--- config.mk ---
export PLATFORM = ihp-sg13g2
export DESIGN_NAME = alu_seq
export DESIGN_NICKNAME = d
export VERILOG_FILES = /design/src/rtl/alu_seq.sv
export SDC_FILE = /design/constraint.sdc
export NUM_CORES = 1
export LEC_CHECK = 0
export BUFFER_PORTS_ARGS = -buffer_cell sg13g2_buf_1
export CAP_MARGIN = 20
export CORE_ASPECT_RATIO = 0.75
export CORE_MARGIN = 24
export CORE_UTILIZATION = 56
export CTS_CLUSTER_SIZE = 8
export DETAILED_ROUTE_END_ITERATION = 12
export PLACE_DENSITY_LB_ADDON = 0.12
export SLEW_MARGIN = 5
export SYNTH_ARGS = -nofsm -noshare
export SYNTH_HDL_FRONTEND = slang
export SYNTH_SLANG_ARGS = --single-unit
--- constraint.sdc ---
create_clock -name CLK -period 1.76 [get_ports CLK]
set_clock_uncertainty 0.1 [all_clocks]
set_input_delay 0.088 -clock CLK [delete_from_list [all_inputs] [get_ports CLK]]
set_output_delay 0.088 -clock CLK [all_outputs]
set_load 0.02 [all_outputs]
--- src/rtl/alu_seq.sv ---
// rtl/alu_seq.sv - sequencing ALU feeding the accumulator write port
// Define ALU_SEQ_MUL_EN to build the iterative shift-add multiply for opcode 0xB.
module alu_seq #(
    parameter int WIDTH     = 8,
    parameter int MUL_ITERS = WIDTH
) (
    input  logic             CLK,
    input  logic             RESET,
    input  logic             start,
    input  logic [3:0]       op,
    input  logic [WIDTH-1:0] a_in,
    input  logic [WIDTH-1:0] b_in,
    output logic [WIDTH-1:0] result,
    output logic [WIDTH-1:0] result_hi,
    output logic [3:0]       flags,
    output logic             busy,
    output logic             done,
    output logic             acc_we
);

    localparam int M = WIDTH - 1;

    typedef enum logic [1:0] {S_IDLE, S_EXEC, S_MUL, S_DONE} state_t;
    state_t state, state_nxt;

    logic [3:0]       op_r;
    logic [WIDTH-1:0] a_r, b_r;
    logic [WIDTH-1:0] alu_res;
    logic [WIDTH:0]   ext;
    logic             alu_c, alu_v;

`ifdef ALU_SEQ_MUL_EN
    localparam int CW = $clog2(MUL_ITERS + 1);
    logic [2*WIDTH-1:0] prod, prod_nxt;
    logic [WIDTH:0]     mul_sum;
    logic [CW-1:0]      cnt;
    logic               mul_last;

    // Multiplier sits in the low half of prod and is consumed one bit per iteration.
    assign mul_sum  = {1'b0, prod[2*WIDTH-1:WIDTH]} + (prod[0] ? {1'b0, a_r} : '0);
    assign prod_nxt = {mul_sum, prod[WIDTH-1:1]};
    assign mul_last = (cnt == CW'(MUL_ITERS - 1));
`else
    localparam int unused_mul_iters = MUL_ITERS;
`endif

    always_ff @(posedge CLK) begin
        if (RESET) state <= S_IDLE;
        else       state <= state_nxt;
    end

    always_comb begin
        state_nxt = state;
        case (state)
            S_IDLE: begin
                if (start) begin
`ifdef ALU_SEQ_MUL_EN
                    state_nxt = (op == 4'hB) ? S_MUL : S_EXEC;
`else
                    state_nxt = S_EXEC;
`endif
                end
            end
            S_EXEC: state_nxt = S_DONE;
`ifdef ALU_SEQ_MUL_EN
            S_MUL:  state_nxt = mul_last ? S_DONE : S_MUL;
`endif
            S_DONE: state_nxt = S_IDLE;
            default: state_nxt = S_IDLE;
        endcase
    end

    always_comb begin
        busy   = (state != S_IDLE);
        done   = (state == S_DONE);
        acc_we = (state == S_DONE);
    end

    // Single-cycle datapath; C is carry-out / borrow / shifted-out bit.
    always_comb begin
        alu_res = a_r;
        alu_c   = 1'b0;
        alu_v   = 1'b0;
        ext     = '0;
        case (op_r)
            4'h0: begin
                ext     = {1'b0, a_r} + {1'b0, b_r};
                alu_res = ext[M:0];
                alu_c   = ext[WIDTH];
                alu_v   = (a_r[M] == b_r[M]) && (alu_res[M] != a_r[M]);
            end
            4'h1: begin
                ext     = {1'b0, a_r} - {1'b0, b_r};
                alu_res = ext[M:0];
                alu_c   = ext[WIDTH];
                alu_v   = (a_r[M] != b_r[M]) && (alu_res[M] != a_r[M]);
            end
            4'h2: alu_res = a_r & b_r;
            4'h3: alu_res = a_r | b_r;
            4'h4: alu_res = a_r ^ b_r;
            4'h5: alu_res = ~a_r;
            4'h6: begin
                alu_res = {a_r[M-1:0], 1'b0};
                alu_c   = a_r[M];
            end
            4'h7: begin
                alu_res = {1'b0, a_r[M:1]};
                alu_c   = a_r[0];
            end
            4'h8: begin
                ext     = {1'b0, a_r} + (WIDTH+1)'(1);
                alu_res = ext[M:0];
                alu_c   = ext[WIDTH];
                alu_v   = alu_res[M] & ~a_r[M];
            end
            4'h9: begin
                ext     = {1'b0, a_r} - (WIDTH+1)'(1);
                alu_res = ext[M:0];
                alu_c   = ext[WIDTH];
                alu_v   = a_r[M] & ~alu_res[M];
            end
            4'hA: begin
                ext     = {1'b0, a_r} + {1'b0, b_r} + {{WIDTH{1'b0}}, flags[1]};
                alu_res = ext[M:0];
                alu_c   = ext[WIDTH];
                alu_v   = (a_r[M] == b_r[M]) && (alu_res[M] != a_r[M]);
            end
            default: alu_res = a_r;
        endcase
    end

    always_ff @(posedge CLK) begin
        if (RESET) begin
            op_r      <= '0;
            a_r       <= '0;
            b_r       <= '0;
            result    <= '0;
            result_hi <= '0;
            flags     <= '0;
`ifdef ALU_SEQ_MUL_EN
            prod      <= '0;
            cnt       <= '0;
`endif
        end else begin
            if (state == S_IDLE && start) begin
                op_r <= op;
                a_r  <= a_in;
                b_r  <= b_in;
`ifdef ALU_SEQ_MUL_EN
                prod <= {{WIDTH{1'b0}}, b_in};
                cnt  <= '0;
`endif
            end
            if (state == S_EXEC) begin
                result    <= alu_res;
                result_hi <= '0;
                flags     <= {(alu_res == '0), alu_res[M], alu_c, alu_v};
            end
`ifdef ALU_SEQ_MUL_EN
            if (state == S_MUL) begin
                prod <= prod_nxt;
                cnt  <= cnt + CW'(1);
                if (mul_last) begin
                    result    <= prod_nxt[M:0];
                    result_hi <= prod_nxt[2*WIDTH-1:WIDTH];
                    flags     <= {(prod_nxt == '0), prod_nxt[M],
                                  (prod_nxt[2*WIDTH-1:WIDTH] != '0),
                                  (prod_nxt[2*WIDTH-1:WIDTH] != '0)};
                end
            end
`endif
        end
    end

endmodule

### Word-level counts from Yosys, hierarchy flattened

Index checks and enable logic that the tools add are counted.
W data, S select, Z words.

| word-level totals | value |
|---|---|
| input bits | 23 |
| output and inout bits | 23 |
| word-level logic and storage cells | 50 |
| flip-flop bits (word level) | 34 |

| operators by class | value |
|---|---|
| multiplexer cells | 5 |
| add/sub/neg operators | 5 |
| equality and inequality tests | 18 |
| bitwise operators | 8 |
| reductions and logical operators | 8 |

Operators with widths:

| operator | number |
|---|---|
| $pmux W8 S11 | 1 |
| $eq A4 B3 Y1 const B | 4 |
| $eq A4 B4 Y1 const B | 3 |
| $add A8 B1 Y9 const B | 1 |
| $add A8 B8 Y9 | 1 |
| $add A9 B1 Y9 | 1 |
| $sub A8 B1 Y9 const B | 1 |
| $sub A8 B8 Y9 | 1 |
| $and A8 B8 Y8 | 1 |
| $eq A4 B2 Y1 const B | 2 |
| $logic_not A8 Y1 | 1 |
| $not A8 Y8 | 1 |
| $or A8 B8 Y8 | 1 |
| $xor A8 B8 Y8 | 1 |
| $pmux W1 S7 | 1 |
| $pmux W1 S5 | 1 |
| $eq A4 B1 Y1 const B | 1 |
| $logic_and A1 B1 Y1 | 4 |
| $logic_not A4 Y1 | 1 |
| $ne A1 B1 Y1 | 4 |
| $pmux W2 S2 | 1 |
| $and A1 B1 Y1 | 2 |
| $eq A2 B1 Y1 const B | 1 |
| $eq A2 B2 Y1 const B | 1 |
| other kinds (6) | 7 |

### Logic depth before layout (Yosys ltp)

Gate-level depths: netlist (run 1).

| depth | value |
|---|---|
| depth in word-level cells | 5 |
| gate-level depth with buffers | 13 |
| gate-level depth less buffers | 9 |

### Worst setup path after synthesis (run 1)

No wires, ideal clock.

| timing path | value |
|---|---|
| kind | register to register |
| from | register b_r[0] |
| to | register flags[3] |
| setup slack | -0.074 ns |
| clock period less this slack | 1.834 ns |
| cell stages (with the launch flop) | 12 |
| data required time | 1.541 ns |
| data arrival time | 1.615 ns |
| library setup time | 0.119 ns |
| path buffers | 2 |
| cells stage by stage | dfrbpq_1 -> buf_16 -> a22oi_1 -> o21ai_1 -> a221oi_1 -> buf_4 -> a21oi_2 -> o21ai_1 -> xor2_1 -> mux2_2 -> and4_1 -> a21o_1 |

| on the way | value |
|---|---|
| longest elaborated chain between the ends | 4 |
| elaborated cells on any way between the ends | 8 |
| those cells by class | add/sub: 3; mux: 1; bitwise: 3; reduce/logical: 1 |

RTL lines:

| item | line | source |
|---|---|---|
| start: declaration | 27 | `logic [WIDTH-1:0] a_r, b_r;` |
| start signal: assignment | 148 | `b_r <= b_in;` |
| $add A8 B8 Y9 | 87, 123 |  |
| $add A9 B1 Y9 | 123 | `ext = {1'b0, a_r} + {1'b0, b_r} + {{WIDTH{1'b0}}, flags[1]};` |
| $pmux W8 S11 * | 85 | `case (op_r)` |
| $logic_not A8 Y1 * | 157 | `flags <= {(alu_res == '0), alu_res[M], alu_c, alu_v};` |
| end signal: assignment | 157 |  |
| end: declaration | 15 | `output logic [3:0] flags,` |

Every way passes the cells marked *; elsewhere a longest branch is shown, timed or not.
A chain may end at the register's enable or synchronous reset.

### Worst setup path after layout (run 1)

| timing path | value |
|---|---|
| from | register a_r[0] |
| to | register flags[3] |

| on the way | value |
|---|---|
| longest elaborated chain between the ends | 4 |
| elaborated cells on any way between the ends | 11 |
| those cells by class | add/sub: 5; mux: 1; bitwise: 4; reduce/logical: 1 |

RTL lines:

| item | line | source |
|---|---|---|
| start: declaration | 27 |  |
| start signal: assignment | 147 | `a_r <= a_in;` |
| $add A8 B8 Y9 | 87, 123 |  |
| $add A9 B1 Y9 | 123 |  |
| $pmux W8 S11 * | 85 |  |
| $logic_not A8 Y1 * | 157 |  |

Marks and branches as above.

==> results of run 1 <==
## state kept, by name, indices dropped and copies added, names as in the netlist
name	cells
flags	4
state	2
b_r	8
op_r	4
result	7
a_r	8
## final cells by class
| cell class | count | area (sq um) | area share (%) |
|---|---|---|---|
| timing repair buffer | 272 | 2540 | 27.0 |
| multi-input combinational | 466 | 4670 | 49.6 |
| sequential | 33 | 1630 | 17.3 |
| clock buffer | 9 | 131 | 1.39 |
| inverter | 18 | 99.8 | 1.06 |
| clock inverter | 7 | 38.1 | 0.405 |
| tie | 41 | 298 | 3.16 |
## worst max-delay path, cell delays in order, from the launching register on
cell and delay [ns]:
dfrbpq_2 0.20, buf_8 0.09, buf_2 0.11, or2_1 0.13, mux2_1 0.12, a221oi_1 0.17, nor2_1 0.08, nor4_2 0.19
nand4_1 0.17, nor4_2 0.19, and4_1 0.20, a21o_1 0.10
## Yosys cell counts (12+ instances only)
master / instances
nor2_1: 55
nand3_1: 21
buf_2: 19
and2_1: 12
dfrbpq_1: 33
or2_1: 13
nand2b_1: 21
buf_1: 44
a21oi_1: 52
nor2b_1: 17
o21ai_1: 60
a221oi_1: 17
inv_1: 18
nor3_1: 22
nand2_1: 85
xnor2_1: 12
## report_power, final
part | switching, uW | total, uW | internal (uW)
clock network | 226 | 426 | 200
logic | 446 | 805 | 359
registers | 34.2 | 1110 | 1080
total | 706 | 2340 | 1640
## through the flow
stage	TNS [ns]	setup WS, ns	std cells	hold WS [ns]	total power (uW)
2_1_floorplan	-0.0741	-0.0741	628	0.0926	1550
3_3_place_gp	-0.512	-0.233	780	0.152	1760
3_5_place_dp	-1.21	-0.367	780	0.159	1790
4_1_cts	-0.405	-0.118	839	0.141	2300
5_1_grt	-1.67	-0.287	846	0.161	2460
6_report	-0.846	-0.196	846	0.160	2340
## cell families after synthesis
group	share of synthesized area (%)
AND/OR/NAND/NOR	35.4
AO/OA/AOI/OAI	21.7
buffers and inverters	10.8
flip-flops	23.6
XOR/XNOR	4.87
multiplexers	3.49
other	0.212
## worst paths after layout
kind / cells after the start / to / slack (ns) / start
setup / recovery: 11 / flags[3] / -0.20 / a_r[0]
hold / removal: 4 / b_r[6] / 0.16 / start
setup reg to reg: 11 / flags[3] / -0.20 / a_r[0]
hold reg to reg: 2 / result[1] / 0.23 / result[1]
## per-layer routing
metal | share of wire [%] | up-vias
Metal2 | 45 | 2355
Metal3 | 45 | 360
Metal5 | 0.53 | -
Metal4 | 9.5 | 12
Metal1 | - | 2518
## timing repair
| action | CTS | global route |
|---|---|---|
| hold buffers | 23 | 0 |
| pin swaps | 23 | 25 |
| setup buffers | 22 | 8 |
| endpoints found under the hold margin | 23 | 0 |
| resized for setup | 55 | 17 |
| endpoints found under the setup margin | 8 | 8 |
==> flow_metrics.py, run 1 <==
metrics = {
    "global_route": {
        "grt_use_metal4_pct": 0.424,
        "grt_max_degree": 9,
        "grt_pass1_wl_um": 31900,
        "grt.overflow.total": 0,
        "track_usage_pct": 10.9,
        "grt_pass1_vias": 5015,
        "metal3_usage_pct": 17.6,
        "grt_most_used_layer": "Metal2",
        "use_metal2_pct": 26.7,
        "antenna_found_initial": 0,
    },
    "final_layout": {
        "utilization_pct": 81.2,
        "nNetsFinal": 864,
        "drive_above_1_share_pct": 12.4,
        "antenna_cells": 0,
        "final_common_cell": "buf_1",
        "nFillCells": 486,
        "final_cell_mix": "buf_1 (194), nand2_1 (82), o21ai_1 (60)",
        "syn_to_final_growth_pct": 37.1,
        "finalInstanceArea_sq_um": 9400,
    },
    "die": {
        "die_area_sq_um": 25300,
        "rows": 24,
        "start_util_pct": 59.2,
        "tapCellCount": 0,
        "core_sq_um": 11600,
        "die_w_um": 176,
        "die_h_um": 144,
        "num_io_pins": 46,
    },
    "synthesis": {
        "ys_seq_area_share_pct": 23.6,
        "yosysWarnings": 1,
        "syn-cell-area_sq_um": 6860,
        "synth.top_cells.by_area": "dfrbpq_1 (24%), nand2_1 (9.0%), o21ai_1 (7.9%)",
        "syn_avg_cell_area_sq_um": 11.6,
        "ys_types": 37,
        "synth_top_area_share_pct": 23.6,
        "synthCells": 589,
        "yosysTopAreaCell": "dfrbpq_1",
        "synth-seq-cells": 33,
        "synth_flop_cell": "dfrbpq_1",
    },
    "setup_path": {
        "crit_fanout": 8,
        "start_kind": "flop",
        "cp.arrival_ns": 1.98,
        "crit_type": "flop to flop",
        "crit_required_ns": 1.78,
        "end_kind": "flop",
    },
    "detailed_routing": {
        "drc": 0,
        "detail_route.wl_per_cell_um": 23.7,
        "wl_metal2_um": 9020,
        "vias_per_cell": 6.20,
        "wl_metal3_um": 9040,
        "num_vias": 5245,
        "drt-initial-drc-count": 555,
        "drt-pass1-iter-count": 5,
        "metal4RoutedLength_um": 1900,
        "wirelength_um": 20100,
        "antenna_left": 0,
    },
    "placed_design": {
        "finalWeightedCongestion": 0.580,
        "place_area_sq_um": 8280,
        "dpl.hpwl_um": 15500,
        "io_buffers": 37,
    },
    "timing": {
        "fin_crit_sh_pct": 111,
        "fmax_mhz": 511,
        "finalSetupViolations": 8,
        "hold_viol_final": 0,
        "rsz0062_at_grt": "true",
        "slew_viol_final": 0,
        "slew_headroom_pct": 86.5,
        "tightest_slew_ns": 0.339,
        "period_needed_ns": 1.96,
        "fin_ws_ns": -0.196,
        "drv_fanout": 0,
    },
    "clock_network": {
        "clkSlewWorstSetupHoldPaths_ns": 0.05,
        "cts.htree.levels": 3,
        "cts_tree": "built",
        "root_buffer": "buf_4",
        "clk_latency_ns": 0.23,
        "clk_path_buf_depth": 2,
        "clkSinkCount": 33,
        "cts_buffers": 9,
    },
    "outcome": {
        "violations": "negative setup slack",
        "outcome": "complete, but fails checks",
    },
    "run": {
        "cap_violations": 0,
    },
    "worst_hold_path": {
        "hp-class": "input pin to flop",
    },
    "power": {
        "leakagePower_uw": 0.204,
        "ir_drop_v": 0.00362,
        "powerDensity_nw_per_um2": 249,
    },
}
(Power assumes the default switching activity.)
==> inputs of run 2 (changes only) <==
CAP_MARGIN = not set   (was 20)
REMOVE_ABC_BUFFERS = 1   (was not set)
SLEW_MARGIN = 10   (was 5)
==> run 2 against run 1 <==
Effect of this change: the run still ends with negative setup slack unresolved; combinational power down 5.5%; final cell count down 0.71%; highest routed layer unchanged; hold slack got worse by 0.14 ns; sequential share of layout area rose by 0.48 points; fmax shrank 1.3%; largest cell class unchanged; via count shrank 1.6%; final area is 3.1% lower; wire length decreased by 2.0%; core utilization is 2.5 points lower; non-clock buffer count shrank 6; clock-buffer cell count is the same; critical endpoint unchanged.
==> flow_metrics.py, run 2 (synthesized netlist as in run 1, its figures left out) <==
metrics = {
    "timing": {
        "fin_ws_ns": -0.222,
        "fin_crit_sh_pct": 113,
        "period_needed_ns": 1.98,
        "hold_viol_final": 0,
        "slew_viol_final": 0,
        "holdWs_ns": 0.0200,
        "tightest_slew_ns": 0.279,
        "finalSetupViolations": 7,
        "fmax_mhz": 504,
        "fin_setup_tns_ns": -0.951,
        "rsz0062_at_grt": "true",
        "slew_headroom_pct": 88.9,
        "drv_fanout": 0,
    },
    "clock_network": {
        "clkSinkCount": 33,
        "clk_latency_ns": 0.23,
        "cts.htree.levels": 3,
        "root_buffer": "buf_4",
        "cts_buffers": 9,
        "cts_tree": "built",
        "clk_path_buf_depth": 2,
        "clkSlewWorstSetupHoldPaths_ns": 0.05,
    },
    "detailed_routing": {
        "wl_metal2_um": 9060,
        "metal4RoutedLength_um": 1690,
        "num_vias": 5160,
        "drt-initial-drc-count": 518,
        "wl_metal3_um": 8660,
        "wirelength_um": 19700,
        "drc": 0,
        "detail_route.wl_per_cell_um": 23.4,
        "drt-pass1-iter-count": 5,
        "vias_per_cell": 6.14,
        "antenna_left": 0,
    },
    "global_route": {
        "grt_max_degree": 9,
        "antenna_found_initial": 0,
        "grt_pass1_wl_um": 30800,
        "grt.overflow.total": 0,
        "track_usage_pct": 10.6,
        "grt_pass1_vias": 4890,
    },
    "power": {
        "ir_drop_v": 0.00411,
        "p_int_uw": 1600,
        "p_clk_share_pct": 18.5,
        "power_frac_comb_pct": 33.2,
        "switching_share_pct": 30.0,
        "seq_power_share_pct": 48.3,
        "p_sw_uw": 689,
        "powerDensity_nw_per_um2": 252,
        "leakagePower_uw": 0.208,
    },
    "placed_design": {
        "dpl.cell_count": 785,
        "io_buffers": 37,
        "pre_cts_slack_ns": -0.275,
        "dpl.hpwl_um": 15300,
        "finalWeightedCongestion": 0.585,
    },
    "setup_path": {
        "critPathMaxStageDelay_ns": 0.26,
        "crit_fanout": 3,
        "cp.arrival_ns": 2.00,
        "cp-startpoint": "a_r[2]",
        "reg2reg_from": "a_r[2]",
        "crit_path_top_delay_cell": "nand4_1",
        "crit_required_ns": 1.77,
        "crit_type": "flop to flop",
        "start_kind": "flop",
        "end_kind": "flop",
        "path_cells": "buf_1 > nor2b_1 > nor2_1 > buf_1 > o21ai_1 > a22oi_1 > nor4_2 > nand4_1 > nor4_2 > and4_1 > a21o_1",
    },
    "outcome": {
        "outcome": "complete, but fails checks",
        "violations": "negative setup slack",
    },
    "final_layout": {
        "final_common_cell": "buf_1",
        "drive_above_1_share_pct": 9.76,
        "nFillCells": 544,
        "syn_to_final_growth_pct": 32.8,
        "utilization_pct": 78.6,
        "nNetsFinal": 858,
        "stdcell_count": 840,
        "biggestRegsByFlops": "a_r x8, b_r x8, result x7",
        "antenna_cells": 0,
        "final_cell_mix": "buf_1 (205), nand2_1 (84), o21ai_1 (60)",
    },
    "die": {
        "num_io_pins": 46,
        "die_w_um": 176,
        "die_area_sq_um": 25300,
        "rows": 24,
        "tapCellCount": 0,
        "die_h_um": 144,
        "start_util_pct": 59.2,
        "core_sq_um": 11600,
    },
    "worst_hold_path": {
        "min_from": "RESET",
        "hp-class": "input pin to flop",
    },
    "run": {
        "cap_violations": 0,
    },
}
[run 2: changes by cell type in the layout (fill, tap and decap cells not counted), moves of 4 or more]
cell,previous run,this run
buf_4,11,15
buf_2,36,30
buf_8,17,4
dfrbpq_1,25,29
buf_1,194,205
dfrbpq_2,8,4
[run 2: power by group through the flow]
stage | Combinational, uW | Clock (uW) | Sequential (uW)
finish | 761 | 424 | 1110
floorplan | 342 | 0 | 1150
detailed placement | 663 | 0 | 1120
global placement | 644 | 0 | 1120
CTS | 727 | 431 | 1110
global route | 828 | 466 | 1110
[run 2: what timing repair did]
item / 4_1_cts / 5_1_grt
hold buffers: 21 / 0
pin swaps: 32 / 15
setup endpoints to repair: 7 / 8
gates resized for setup: 35 / 14
hold endpoints to repair: 21 / 0
setup buffers: 16 / 4
[run 2: layer usage]
metal   global-route usage, %  up-vias  part of all wire (%)
Metal1                      -     2497                     -
Metal2                   26.4     2294                    46
Metal3                   16.8      340                    44
Metal4                  0.332       29                   8.6
Metal5                  0.181        -                   1.3
[run 2: final cells by class]
cell class                 instances  area (sq um)  area share (%)
multi-input combinational        466          4640            50.9
inverter                          18          99.8            1.10
timing repair buffer             266          2280            25.1
clock buffer                       9           131            1.43
tie                               41           298            3.27
sequential                        33          1620            17.8
clock inverter                     7          38.1           0.418
[run 2: metrics by stage]
step	area (sq um)	power (uW)
final	9110	2290
after global routing	9110	2400
after CTS	9060	2260
after detailed placement	8250	1780
after global placement	8250	1760
after floorplan	6500	1500
[run 2: worst max-delay path: cells and delay by family (launching register included)]
family | cells | cell delay (ns)
DFF | 1 | 0.21
and+or+nand+nor | 6 | 1.05
buffers and inverters | 2 | 0.18
AOI/OAI and AO/OA | 3 | 0.34
[run 2: worst paths after layout]
path	to	slack [ns]	cells after the start
max reg2reg	flags[3]	-0.22	11
min reg2reg	state[0]	0.20	1
min	op_r[0]	0.02	2
max	flags[3]	-0.22	11
==> inputs of run 3 (changes only) <==
BUFFER_PORTS_ARGS = -buffer_cell sg13g2_buf_2   (was -buffer_cell sg13g2_buf_1)
==> run 3 against run 2 <==
Effect of this change: the run still ends with negative setup slack unresolved; global-route usage down 0.15 points; sequential power barely moved; die area stayed put; clock power barely moved; final area decreased by 1.2%; clock-buffer cell count unchanged; core utilization decreased by 0.94 points; largest power group unchanged.
==> flow_metrics.py, run 3 (synthesized netlist as in run 1, its figures left out) <==
metrics = {
    "setup_path": {
        "crit_type": "flop to flop",
        "reg2reg_from": "a_r[1]",
        "crit_buf_inv": 2,
        "crit_required_ns": 1.78,
        "crit_fanout": 5,
        "crit_path_top_delay_cell": "xor2_1",
        "end_kind": "flop",
        "critPathMaxStageDelay_ns": 0.23,
        "r2r_slack_ns": -0.25,
        "timing.rr.end": "flags[3]",
        "path_cells": "a22oi_1 > buf_2 > o21ai_1 > a221oi_1 > buf_2 > a21oi_2 > o21ai_1 > xor2_1 > mux2_2 > and4_1 > a21o_1",
        "reg2regPathDepth": 11,
        "cp.arrival_ns": 2.02,
        "path_delay_family": "compound AO/OA/AOI/OAI gates",
        "start_kind": "flop",
    },
    "die": {
        "die_w_um": 176,
        "die_h_um": 144,
        "core_sq_um": 11600,
        "tapCellCount": 0,
        "die_area_sq_um": 25300,
        "start_util_pct": 59.2,
        "num_io_pins": 46,
        "rows": 24,
    },
    "placed_design": {
        "finalWeightedCongestion": 0.564,
        "io_buffers": 37,
        "pre_cts_slack_ns": -0.279,
        "dpl.hpwl_um": 15300,
    },
    "worst_hold_path": {
        "hold_path_end": "state[0]",
        "hp-class": "flop to flop",
        "holdPathStages": 1,
        "min_from": "state[1]",
    },
    "global_route": {
        "grt_pass1_wl_um": 30600,
        "grt_pass1_vias": 4899,
        "track_usage_pct": 10.4,
        "grt.overflow.total": 0,
        "grt_max_degree": 9,
        "antenna_found_initial": 0,
    },
    "timing": {
        "period_needed_ns": 2.01,
        "finalSetupViolations": 7,
        "fin_crit_sh_pct": 114,
        "slew_viol_final": 0,
        "fin_ws_ns": -0.245,
        "fmax_mhz": 499,
        "hold_viol_final": 0,
        "fin_setup_tns_ns": -1.26,
        "rsz0062_at_grt": "true",
        "tightest_slew_ns": 0.410,
        "holdWs_ns": 0.202,
        "drv_fanout": 0,
        "slew_headroom_pct": 83.6,
    },
    "clock_network": {
        "cts_buffers": 9,
        "clkSinkCount": 33,
        "clk_path_buf_depth": 2,
        "root_buffer": "buf_4",
        "cts_tree": "built",
        "clkSlewWorstSetupHoldPaths_ns": 0.04,
        "clk_latency_ns": 0.24,
        "cts.htree.levels": 3,
    },
    "detailed_routing": {
        "antenna_left": 0,
        "drc": 0,
        "drt-initial-drc-count": 566,
        "drt-pass1-iter-count": 5,
        "vias_per_cell": 6.10,
        "wirelength_um": 19300,
        "detail_route.wl_per_cell_um": 23.5,
        "num_vias": 4998,
    },
    "power": {
        "p_total_uw": 2290,
        "ir_drop_v": 0.00336,
        "leakagePower_uw": 0.211,
        "powerDensity_nw_per_um2": 254,
    },
    "final_layout": {
        "nFillCells": 566,
        "antenna_cells": 0,
        "final_cell_mix": "buf_1 (148), nand2_1 (84), buf_2 (68)",
        "final_common_cell": "buf_1",
        "biggestRegsByFlops": "a_r x8, b_r x8, result x7",
        "multi_input_area_sq_um": 4620,
        "drive_above_1_share_pct": 14.1,
        "syn_to_final_growth_pct": 31.2,
        "seq_area_sq_um": 1630,
        "nNetsFinal": 838,
    },
    "outcome": {
        "outcome": "complete, but fails checks",
        "violations": "negative setup slack",
    },
    "run": {
        "cap_violations": 0,
    },
}
run 3: changes by cell type in the layout (fill, tap and decap cells not counted), moves of 5 or more:
cell     delta
buf_2      +38
buf_1      -57
a21oi_2     -5
a21oi_1     +5
run 3: how the worst max path moves through the flow:
stage	startpoint	end	cells past startpoint
final	a_r[1]	flags[3]	11
after global placement	a_r[1]	flags[3]	11
after CTS	a_r[0]	flags[3]	11
after floorplan	a_r[1]	flags[3]	9
after detailed placement	a_r[1]	flags[3]	11
after global routing	a_r[1]	flags[3]	13
run 3: where the power goes:
group / internal, uW / switching, uW
Sequential: 1080 / 31.7
Clock: 200 / 226
Combinational: 325 / 429
run 3: layout make-up:
cell class / count / area share, %
Clock inverter: 7 / 0.423
Multi-Input combinational cell: 466 / 51.4
Timing Repair Buffer: 246 / 24.3
Tie cell: 41 / 3.31
Inverter: 18 / 1.09
Sequential cell: 33 / 18.1
Clock buffer: 9 / 1.45
run 3: through the flow:
step                      instances  utilization, %  area [sq um]
after floorplan                 558               -          6500
after global placement          769            70.4          8150
after detailed placement        769            70.4          8150
after CTS                       816            77.1          8930
after global routing            820            77.7          9000
final                           820            77.7          9000
run 3: repair_timing:
| action | 4_1_cts | 5_1_grt |
|---|---|---|
| pin swaps | 29 | 13 |
| hold endpoints to repair | 21 | 0 |
| gates cloned | 0 | 0 |
| setup endpoints to repair | 7 | 8 |
| resized for setup | 37 | 11 |
| setup buffers | 9 | 4 |
| hold buffers | 23 | 0 |
run 3: routing by layer:
layer   GRT usage [%]  share of wire (%)  wire [um]  vias up
Metal1              -                  -          -     2452
Metal4          0.682                7.8       1500        5
Metal2           24.8                 46       8780     2224
Metal5              0               0.35         67        -
Metal3           17.3                 46       8930      317
run 3: worst reg2reg max path, stage delays in order, from the launching register on:
cell and delay, ns:
dfrbpq_2 0.20, a22oi_1 0.16, buf_2 0.13, o21ai_1 0.10
a221oi_1 0.18, buf_2 0.15, a21oi_2 0.06, o21ai_1 0.15
xor2_1 0.23, mux2_2 0.23, and4_1 0.09, a21o_1 0.10
